$ cat src/rtl/counter_bank.sv
// counter_bank: NCH independent W-bit up/down counters with per-channel load,
// wrap or saturate at the boundaries, a registered one-cycle terminal pulse and
// a single registered read-back port (1-cycle latency, pre-update value).
// Optional feature: define COUNTER_BANK_OVF_STICKY_EN to add sticky overflow
// flags (ovf_out) with per-channel clear (ovf_clr_in).

// One counter channel; instantiated NCH times by counter_bank.
module counter_bank_lane #(
  parameter int W        = 16,
  parameter bit SATURATE = 1'b0
) (
  input  logic         clk,
  input  logic         rstN,
  input  logic         incr,
  input  logic         decr,
  input  logic         load,
  input  logic [W-1:0] load_val,
`ifdef COUNTER_BANK_OVF_STICKY_EN
  input  logic         ovf_clr,
  output logic         ovf,
`endif
  output logic [W-1:0] count,
  output logic         term
);

  localparam logic [W-1:0] MAXV = '1;

  logic         hit_top;
  logic         hit_bot;
  logic         boundary;
  logic [W-1:0] count_nxt;

  // Next count in priority order: load, both-requests hold, boundary, +/-1.
  always_comb begin
    hit_top   = incr & ~decr & (count == MAXV);
    hit_bot   = decr & ~incr & (count == '0);
    boundary  = ~load & (hit_top | hit_bot);
    count_nxt = count;
    if (load)              count_nxt = load_val;
    else if (incr && decr) count_nxt = count;
    else if (hit_top)      count_nxt = SATURATE ? MAXV : '0;
    else if (hit_bot)      count_nxt = SATURATE ? '0 : MAXV;
    else if (incr)         count_nxt = count + W'(1);
    else if (decr)         count_nxt = count - W'(1);
  end

  // Count register and registered terminal pulse (high the cycle after the edge).
  always_ff @(posedge clk or negedge rstN) begin
    if (!rstN) begin
      count <= '0;
      term  <= 1'b0;
    end else begin
      count <= count_nxt;
      term  <= boundary;
    end
  end

`ifdef COUNTER_BANK_OVF_STICKY_EN
  // Sticky overflow: a boundary event sets it and wins over a same-cycle clear.
  always_ff @(posedge clk or negedge rstN) begin
    if (!rstN)         ovf <= 1'b0;
    else if (boundary) ovf <= 1'b1;
    else if (ovf_clr)  ovf <= 1'b0;
  end
`endif

endmodule

module counter_bank #(
  parameter int NCH      = 4,
  parameter int W        = 16,
  parameter bit SATURATE = 1'b0
) (
  input  logic                                  clk,
  input  logic                                  rstN,
  input  logic [NCH-1:0]                        incr_in,
  input  logic [NCH-1:0]                        decr_in,
  input  logic [NCH-1:0]                        load_in,
  input  logic [NCH*W-1:0]                      load_val_in,
  output logic [NCH*W-1:0]                      count_out,
  output logic [NCH-1:0]                        term_out,
  input  logic                                  rd_req_in,
  input  logic [((NCH > 1) ? $clog2(NCH) : 1)-1:0] rd_sel_in,
  output logic [W-1:0]                          rd_data_out,
`ifdef COUNTER_BANK_OVF_STICKY_EN
  input  logic [NCH-1:0]                        ovf_clr_in,
  output logic [NCH-1:0]                        ovf_out,
`endif
  output logic                                  rd_valid_out
);

  localparam int SELW = (NCH > 1) ? $clog2(NCH) : 1;

  logic [NCH-1:0][W-1:0] cnt;
  logic [NCH-1:0][W-1:0] ld_val;
  logic [W-1:0]          rd_mux;

  assign ld_val    = load_val_in;
  assign count_out = cnt;

  for (genvar i = 0; i < NCH; i++) begin : g_lane
    counter_bank_lane #(.W(W), .SATURATE(SATURATE)) u_lane (
      .clk      (clk),
      .rstN     (rstN),
      .incr     (incr_in[i]),
      .decr     (decr_in[i]),
      .load     (load_in[i]),
      .load_val (ld_val[i]),
`ifdef COUNTER_BANK_OVF_STICKY_EN
      .ovf_clr  (ovf_clr_in[i]),
      .ovf      (ovf_out[i]),
`endif
      .count    (cnt[i]),
      .term     (term_out[i])
    );
  end

  // Read mux; selects beyond the last channel return zero.
  always_comb begin
    rd_mux = '0;
    for (int i = 0; i < NCH; i++)
      if (rd_sel_in == SELW'(i)) rd_mux = cnt[i];
  end

  // Read-back register: captures the pre-update count, holds while idle.
  always_ff @(posedge clk or negedge rstN) begin
    if (!rstN) begin
      rd_data_out  <= '0;
      rd_valid_out <= 1'b0;
    end else begin
      rd_valid_out <= rd_req_in;
      if (rd_req_in) rd_data_out <= rd_mux;
    end
  end

endmodule

$ cat config.mk
export PLATFORM = asap7
export DESIGN_NAME = counter_bank
export DESIGN_NICKNAME = d
export VERILOG_FILES = /design/src/rtl/counter_bank.sv
export SDC_FILE = /design/constraint.sdc
export NUM_CORES = 1
export LEC_CHECK = 0
export BUFFER_PORTS_ARGS = -buffer_cell BUFx2_ASAP7_75t_R
export CELL_PAD_IN_SITES_DETAIL_PLACEMENT = 1
export CELL_PAD_IN_SITES_GLOBAL_PLACEMENT = 1
export CORE_ASPECT_RATIO = 0.9
export CORE_MARGIN = 1.2
export CORE_UTILIZATION = 49
export CORNER = WC
export DETAILED_ROUTE_END_ITERATION = 8
export GPL_TIMING_DRIVEN = 1
export PLACE_DENSITY = 0.91
export SLEW_MARGIN = 40
export SYNTH_ARGS = -nofsm -noshare
export SYNTH_HDL_FRONTEND = slang
export SYNTH_HIERARCHICAL = 1
export SYNTH_MINIMUM_KEEP_SIZE = 0
export SYNTH_SLANG_ARGS = --single-unit
$ cat constraint.sdc
# times in ps, capacitances in fF
create_clock -name clk -period 1244 [get_ports clk]
set_input_delay 248.8 -clock clk [delete_from_list [all_inputs] [get_ports clk]]
set_output_delay 248.8 -clock clk [all_outputs]
set_load 0.5 [all_outputs]
==> impl_metrics.env, run 1 <==
export IMPL_status="finished clean"
export IMPL_fmax_ghz=1.44
export IMPL_start_util_pct=49.9
export IMPL_synth_cell_area_um2=128
export IMPL_clock_skew_ps=7.86
export IMPL_p_per_area_mw_per_mm2=1660
export IMPL_num_io_pins=166
export IMPL_row_count=56
export IMPL_regArea_um2=32.2
export IMPL_cts_max_level=3
export IMPL_numCtsBuffers=9
export IMPL_avgSynthCellArea_um2=0.122
export IMPL_cp_data_required_time_ps=1336
export IMPL_dieArea_um2=344
export IMPL_wl_m3_um=1790
export IMPL_dpl_cell_area_um2=139
export IMPL_peakVddDrop_v=0.000511
export IMPL_io_buffers=165
export IMPL_synth_cells=1048
export IMPL_ant_nets=0
export IMPL_setup_viol=0
export IMPL_synth_cell_type_count=45
export IMPL_fin_tns_setup_ps=0
export IMPL_cap_viol_max_count=0
export IMPL_finalWirelength_um=3660
export IMPL_ys_warnings_count=36
export IMPL_slew_headroom_pct=43.8
export IMPL_drtIter0Drc=333
export IMPL_fillers=1974
export IMPL_antennaDiodeCount=0
export IMPL_grt_pass1_wl_um=5550
export IMPL_design_core_area_um2=256
export IMPL_slew_viol_final=0
export IMPL_drive_gt1_share_pct=40.7
export IMPL_finalInstanceArea_um2=142
export IMPL_p_leak_nw=1370
export IMPL_hpwl_um=2790
export IMPL_top_layer_used="M5"
export IMPL_die_w_um=19.4
export IMPL_cts_tree="done"
export IMPL_drt_pass1_iterations=4
export IMPL_timing_hold_ws_ps=105
export IMPL_min_period_ps=693
export IMPL_crit_fanout=28
export IMPL_start_kind="input port"
export IMPL_drc=0
export IMPL_endpoint_kind="flop"
export IMPL_cts_resized=0
export IMPL_ys_flop_type="DFFASRHQNx1"
export IMPL_hold_path_class="reg -> reg"
export IMPL_drt_m2_wl_um=1320
export IMPL_vias=11400
export IMPL_crit_type="in -> reg"
export IMPL_die_height_um=17.7
export IMPL_grt_pass1_vias=10100
export IMPL_grt_usage_pct=12.4
export IMPL_hold_buffers=0
export IMPL_ctsLongestPathBuffers=2
export IMPL_rsz0062_at_grt="false"
export IMPL_worst_slew_pin_slew_ps=180
export IMPL_vias_per_cell=8.46
export IMPL_layout_nets=1313
export IMPL_synth_async_reset_ratio_pct=100
export IMPL_finalWeightedCongestion=0.600
export IMPL_clk_latency_ps=99
export IMPL_root_buffer="BUFx4"
export IMPL_hold_viol_final=0
export IMPL_ys_ff_latch=85
export IMPL_grt_max_degree=44
export IMPL_cts_setup_buffers=0
export IMPL_utilization_pct=55.4
export IMPL_globalRouteOverflowTotal=0
export IMPL_area_growth_pct=11.1
export IMPL_clock_sinks=85
export IMPL_min_period_over_period_pct=55.7
export IMPL_wire_per_inst_um=2.72
export IMPL_cp_data_arrival_time_ps=785
export IMPL_clk_pin_slew_worst_paths_ps=47
export IMPL_wl_m4_um=463
export IMPL_yosysSeqAreaShare_pct=25.2
export IMPL_multiInputGateArea_um2=81.0
export IMPL_power_uw=236
routing by layer:
layer / vias up / track usage, %
M1: 4025 / -
M2: 6295 / 29.2
M3: 941 / 25.3
M4: 114 / 3.23
M5: 0 / 2.30
M6: 0 / 0
M7: - / 0
critical path: stages:
cell	delay, ps
BUFx2	77
FAx1	75
INVx1	59
OR5x1	79
AO32x1	66
OA211x2	60
OR4x1	60
OA211x2	58
registers in the layout, summed over array words and instances, names as in the netlist:
register	count
rd_valid_out	1
rd_data_out	16
g_lane.u_lane/count	64
g_lane.u_lane/term	4
cells by family (layout without fill, tap and decap cells):
family / after synthesis / after routing / synth area share [%]
AOI/OAI and AO/OA: 288 / 288 / 26.0
xor gates and xnor gates: 46 / 46 / 5.79
buffers and inverters: 210 / 315 / 11.3
DFF: 85 / 85 / 25.2
and+or+nand+nor: 410 / 410 / 30.9
adders and majority gates: 4 / 4 / 0.639
other: 5 / 85 / 0.171
layout by cell type (no fill, tap or decap), types with 11 or more instances in the layout:
cell	Yosys	layout
BUFx2	52	166
INVx1	96	94
OA21x2	86	86
DFFASRHQNx1	85	85
TIEHIx1	5	85
AO21x1	80	80
OR4x1	55	55
OR2x2	51	51
OR3x1	50	50
AND2x2	46	46
NAND2x1	44	44
AND4x1	42	42
AND3x1	42	42
NOR2x1	32	32
XNOR2x2	32	32
OA211x2	23	23
INVx2	19	21
OR5x1	20	20
OAI21x1	16	16
AOI21x1	12	12
XOR2x2	12	12
OA222x2	11	11
synth_stat cells (5+ instances only):
cell	n	area (um2)
AND5x1	10	1.17
NAND3x1	8	1.28
BUFx2	52	3.79
AO221x1	8	1.17
OA21x2	86	8.78
NOR2x1	32	2.80
OR5x1	20	2.33
AO21x1	80	7.00
AO32x1	8	0.933
INVx2	19	1.11
OR4x1	55	5.61
AND3x1	42	3.67
OAI21x1	16	1.87
AOI22x1	6	0.875
OR2x2	51	4.46
OR3x1	50	4.37
BUFx3	18	1.57
AND4x1	42	4.29
NOR3x1	10	1.60
INVx1	96	4.20
XOR2x2	12	1.92
AOI21x1	12	1.40
BUFx6f	12	1.75
DFFASRHQNx1	85	32.2
AOI211x1	10	1.75
AND2x2	46	4.02
NAND2x1	44	3.85
OA211x2	23	2.68
XNOR2x2	32	5.13
OA222x2	11	1.92
TIEHIx1	5	0.219
worst paths after layout:
kind | startpoint | endpoint | slack, ps | cells past startpoint
setup / recovery | incr_in[3] | g_lane[3].u_lane/count[12] | 551 | 8
hold / removal | rd_data_out[13] | rd_data_out[13] | 105 | 2
setup reg to reg | g_lane[3].u_lane/count[1] | g_lane[3].u_lane/count[12] | 637 | 7
hold reg to reg | rd_data_out[13] | rd_data_out[13] | 105 | 2
max in group asynchronous | rstN | rd_data_out[10] | 822 | 6
min in group asynchronous | rstN | g_lane[0].u_lane/count[3] | 151 | 1
stage by stage:
step                setup slack [ps]  cells
floorplan                        559   1128
global placement                 464   1318
detailed placement               450   1321
CTS                              557   1337
global route                     550   1345
finish                           551   1345
final cells by class:
| type | instances | area share (%) |
|---|---|---|
| Sequential cell | 85 | 22.7 |
| Tap cell | 112 | 2.30 |
| Inverter | 120 | 4.08 |
| Clock inverter | 5 | 0.493 |
| Timing Repair Buffer | 179 | 9.90 |
| Tie cell | 85 | 2.62 |
| Multi-Input combinational cell | 748 | 57.0 |
| Clock buffer | 11 | 0.913 |
where the power goes:
part           leakage [nW]  internal, mW  switching, mW
Sequential              216        0.0657         0.0203
Combinational          1120        0.0550         0.0510
Clock                  30.7        0.0170         0.0259
(Power assumes the default switching activity.)
==> run 2, diff against run 1 <==
- CORE_UTILIZATION: 49 -> 41
- PLACE_DENSITY: 0.91 -> 0.82
- clock period: 1244 -> 620 ps (I/O delays scaled with it)
==> run 2 against run 1 <==
- combinational power up 110%
- register-to-register slack worse by 550 ps
- via count down 0.20%
- clock skew is 1.4 ps higher
- clock power grew 110%
- critical path type is now reg -> reg
- largest cell class unchanged
==> impl_metrics.env, run 2 (synthesis results as in run 1) <==
export IMPL_cp_data_arrival_time_ps=632
export IMPL_start_util_pct=41.9
export IMPL_grt_pass1_vias=10300
export IMPL_min_period_over_period_pct=86.4
export IMPL_die_w_um=21.0
export IMPL_crit_fanout=5
export IMPL_rsz0062_at_grt="false"
export IMPL_finalWeightedCongestion=0.580
export IMPL_root_buffer="BUFx4"
export IMPL_ant_nets=0
export IMPL_finalWirelength_um=3820
export IMPL_cp_data_required_time_ps=716
export IMPL_clk_latency_ps=102
export IMPL_vias=11400
export IMPL_io_buffers=165
export IMPL_hpwl_um=2920
export IMPL_p_per_area_mw_per_mm2=3370
export IMPL_num_io_pins=166
export IMPL_fin_tns_setup_ps=0
export IMPL_clock_skew_ps=9.22
export IMPL_vias_per_cell=8.27
export IMPL_globalRouteOverflowTotal=0
export IMPL_grt_usage_pct=11.2
export IMPL_hold_buffers=0
export IMPL_grt_max_degree=47
export IMPL_status="finished clean"
export IMPL_final_common_cell="BUFx2"
export IMPL_row_count=61
export IMPL_slew_headroom_pct=47.7
export IMPL_dieArea_um2=402
export IMPL_die_height_um=19.2
export IMPL_start_kind="flop"
export IMPL_endpoint_kind="flop"
export IMPL_slew_viol_final=0
export IMPL_worst_slew_pin_slew_ps=167
export IMPL_dpl_cell_area_um2=141
export IMPL_largest_reg_flops=64
export IMPL_grt_pass1_wl_um=5730
export IMPL_regMostFlops="g_lane.u_lane/count"
export IMPL_setup_viol=0
export IMPL_timing_hold_ws_ps=17.3
export IMPL_drive_gt1_share_pct=41.4
export IMPL_p_leak_nw=1380
export IMPL_antennaDiodeCount=0
export IMPL_drc=0
export IMPL_design_core_area_um2=305
export IMPL_wire_per_inst_um=2.78
export IMPL_ctsLongestPathBuffers=2
export IMPL_clk_pin_slew_worst_paths_ps=46
export IMPL_cts_resized=0
export IMPL_clock_sinks=85
export IMPL_cap_viol_max_count=0
export IMPL_hold_viol_final=0
export IMPL_cts_setup_buffers=0
export IMPL_finalInstanceArea_um2=143
export IMPL_cts_max_level=3
export IMPL_peakVddDrop_v=0.00131
export IMPL_area_growth_pct=12.2
export IMPL_worstRegToRegCells=8
export IMPL_numCtsBuffers=9
export IMPL_crit_type="reg -> reg"
export IMPL_layout_nets=1330
export IMPL_hold_path_class="in -> async"
export IMPL_fmax_ghz=1.87
export IMPL_drtIter0Drc=272
export IMPL_min_period_ps=536
export IMPL_drt_pass1_iterations=4
export IMPL_final_cell_mix="BUFx2, INVx1, OA21x2, DFFASRHQNx1, TIEHIx1"
export IMPL_top_regs="g_lane.u_lane/count: 64 flops, rd_data_out: 16 flops, g_lane.u_lane/term: 4 flops"
export IMPL_cts_tree="done"
[run 2: cell types whose count changed in the layout (fill, tap and decap cells not counted), moves of 2 or more]
cell    delta
BUFx2     +21
BUFx6f     -6
BUFx5      +2
INVx1      +2
INVx2      -2
[run 2: final timing paths]
check                                           from                    endpoint  slack (ps)
setup / recovery           g_lane[2].u_lane/count[0]  g_lane[2].u_lane/count[12]          84
hold / removal                                  rstN   g_lane[3].u_lane/count[7]          17
setup reg to reg           g_lane[2].u_lane/count[0]  g_lane[2].u_lane/count[12]          84
hold reg to reg                       rd_data_out[0]              rd_data_out[0]         105
max in group asynchronous                       rstN   g_lane[2].u_lane/count[2]         489
min in group clk                     load_val_in[11]  g_lane[0].u_lane/count[11]          44
[run 2: report_power, final]
part / switching, mW / total [mW] / internal [mW] / leakage, nW
clock network: 0.0529 / 0.0920 / 0.0391 / 34.2
logic: 0.110 / 0.224 / 0.113 / 1130
registers: 0.0353 / 0.167 / 0.132 / 216
[run 2: through the flow]
step,util [%],power [mW],cells,worst slack (ps)
floorplan,-,0.339,1128,44.5
global placement,46.1,0.390,1354,50.7
detailed placement,46.1,0.392,1354,47.6
CTS,46.8,0.484,1370,86.1
global route,47.0,0.502,1372,66.4
finish,47.0,0.483,1372,84.2
[run 2: final cells by class]
type                    instances  area (um2)
fillers                      2165         162
multi-input cells             748        81.0
flip-flops and latches         85        32.2
repair buffers                196        15.0
inverters                     120        5.77
tie cells                      85        3.72
well taps                     122        3.56
clock buffers                  12        1.50
clock inverters                 4       0.642
[run 2: critical path, stage by stage, from the launching register on]
cell and delay (ps):
DFFASRHQNx1 115, FAx1 66, INVx1 30, BUFx2 45
AO211x2 38, AO32x1 61, OA211x2 61, OR4x1 58
OA211x2 57
[run 2: layer usage]
metal / global-route usage, % / routed length (um)
M7: 0 / 0
M6: 0 / 0
M5: 2.54 / 126
M4: 3.15 / 429
M3: 21.4 / 1760
M2: 27.7 / 1500
==> run 3, diff against run 2 <==
==> constraint.sdc (replaced) <==
# times in ps, capacitances in fF
create_clock -name clk -period 620 [get_ports clk]
set_input_delay 93 -clock clk [delete_from_list [all_inputs] [get_ports clk]]
set_output_delay 93 -clock clk [all_outputs]
set_load 0.5 [all_outputs]
==> run 3 against run 2 <==
- clock power is 3.2% lower
- combinational power is 2% lower
- non-clock buffer count is 8 lower
- first-iteration DRC count is 38% higher
- sequential share of layout area is 0.13 points higher
- utilization is 0.27 points lower
- register-to-register slack worse by 29 ps
- critical path type unchanged
- sequential power hardly changed
- power is 1.2% lower
- global-route usage hardly changed
==> impl_metrics.env, run 3 (synthesis results as in run 1) <==
export IMPL_start_kind="flop"
export IMPL_die_w_um=21.0
export IMPL_drc=0
export IMPL_antennaDiodeCount=0
export IMPL_timing_hold_ws_ps=13.6
export IMPL_grt_pass1_wl_um=5690
export IMPL_clock_skew_ps=8.71
export IMPL_p_leak_nw=1370
export IMPL_row_count=61
export IMPL_rsz0062_at_grt="false"
export IMPL_vias=11100
export IMPL_root_buffer="BUFx4"
export IMPL_clk_latency_ps=102
export IMPL_start_util_pct=41.9
export IMPL_dieArea_um2=402
export IMPL_finalWeightedCongestion=0.600
export IMPL_clk_pin_slew_worst_paths_ps=48
export IMPL_design_core_area_um2=305
export IMPL_crit_fanout=6
export IMPL_hold_viol_final=0
export IMPL_io_buffers=165
export IMPL_hpwl_um=2950
export IMPL_fmax_ghz=1.77
export IMPL_grt_pass1_vias=10100
export IMPL_cp_data_arrival_time_ps=668
export IMPL_drive_gt1_share_pct=41.0
export IMPL_endpoint_kind="flop"
export IMPL_clock_sinks=85
export IMPL_status="finished clean"
export IMPL_largest_reg_flops=64
export IMPL_cp_data_required_time_ps=723
export IMPL_slew_viol_final=0
export IMPL_crit_start="g_lane[3].u_lane/count[0]"
export IMPL_ctsLongestPathBuffers=2
export IMPL_cap_viol_max_count=0
export IMPL_slew_headroom_pct=48.3
export IMPL_fin_tns_setup_ps=0
export IMPL_crit_type="reg -> reg"
export IMPL_setup_viol=0
export IMPL_min_period_over_period_pct=91.1
export IMPL_regMostFlops="g_lane.u_lane/count"
export IMPL_finalWirelength_um=3810
export IMPL_drt_m2_wl_um=1420
export IMPL_p_per_area_mw_per_mm2=3350
export IMPL_wl_m3_um=1770
export IMPL_hold_path_class="in -> async"
export IMPL_die_height_um=19.2
export IMPL_grt_max_degree=34
export IMPL_worst_slew_pin_slew_ps=165
export IMPL_area_growth_pct=11.5
export IMPL_cts_max_level=3
export IMPL_min_period_ps=565
export IMPL_num_io_pins=166
export IMPL_final_cell_mix="BUFx2, INVx1, OA21x2, DFFASRHQNx1, TIEHIx1"
export IMPL_ant_nets=0
export IMPL_drtIter0Drc=374
export IMPL_utilization_pct=46.7
export IMPL_wire_per_inst_um=2.80
export IMPL_cts_tree="done"
export IMPL_top_regs="g_lane.u_lane/count: 64 flops, rd_data_out: 16 flops, g_lane.u_lane/term: 4 flops"
export IMPL_final_common_cell="BUFx2"
export IMPL_grt_usage_pct=11.2
export IMPL_r2r_start="g_lane[3].u_lane/count[0]"
export IMPL_drt_pass1_iterations=4
export IMPL_globalRouteOverflowTotal=0
export IMPL_vias_per_cell=8.14
export IMPL_cts_setup_buffers=0
export IMPL_numCtsBuffers=9
export IMPL_peakVddDrop_v=0.00132
export IMPL_wl_m4_um=505
export IMPL_layout_nets=1322
## run 3: changes by cell type in the layout (fill, tap and decap cells not counted), sizes merged
cell / before / now
BUF: 208 / 201
INV: 123 / 122
## run 3: worst max-delay path, cell delays in order, from the launching register on
cell,delay (ps)
DFFASRHQNx1,138
FAx1,71
INVx1,32
BUFx2,46
AO211x2,39
AO32x1,61
OA211x2,60
OR4x1,59
OA211x2,57
## run 3: cell type report
| cell class | count | area (um2) |
|---|---|---|
| timing repair buffer | 188 | 14.3 |
| multi-input combinational | 748 | 81.0 |
| sequential | 85 | 32.2 |
| inverter | 120 | 5.77 |
| clock buffer | 13 | 1.57 |
| tie | 85 | 3.72 |
| fill | 2173 | 162 |
| clock inverter | 3 | 0.496 |
| tap | 122 | 3.56 |
## run 3: metrics by stage
step                power [mW]  area (um2)  instances  worst slack, ps
global placement         0.387         140       1345             67.0
detailed placement       0.390         140       1347             59.9
CTS                      0.478         143       1364             58.5
global route             0.495         143       1364             41.6
floorplan                0.339         131       1128             44.5
finish                   0.478         143       1364             55.1
## run 3: power breakdown
part / switching, mW / internal (mW) / total [mW] / leakage, nW
Clock: 0.0503 / 0.0388 / 0.0891 / 32.3
Sequential: 0.0364 / 0.132 / 0.168 / 216
Combinational: 0.108 / 0.112 / 0.220 / 1120
Total: 0.194 / 0.282 / 0.478 / 1370
## run 3: per-layer routing
metal | up-vias | share of wire (%) | track usage, %
M7 | - | 0 | 0
M6 | 0 | 0 | 0
M5 | 0 | 3.1 | 2.31
M4 | 103 | 13 | 4.13
M3 | 822 | 46 | 21.4
M2 | 6129 | 37 | 27.0
M1 | 4043 | - | -
## run 3: final timing paths
kind | end | slack (ps) | cells after the start
max | g_lane[3].u_lane/count[12] | 55 | 8
min | g_lane[3].u_lane/count[7] | 14 | 2
max reg2reg | g_lane[3].u_lane/count[12] | 55 | 8
min reg2reg | rd_data_out[0] | 105 | 2
max in group asynchronous | g_lane[2].u_lane/count[13] | 495 | 3
min in group clk | g_lane[3].u_lane/count[2] | 16 | 2
## run 3: timing repair
action / 4_1_cts / 5_1_grt
resized for setup: 0 / 0
endpoints found under the hold margin: 12 / 0
hold buffers: 1 / 0
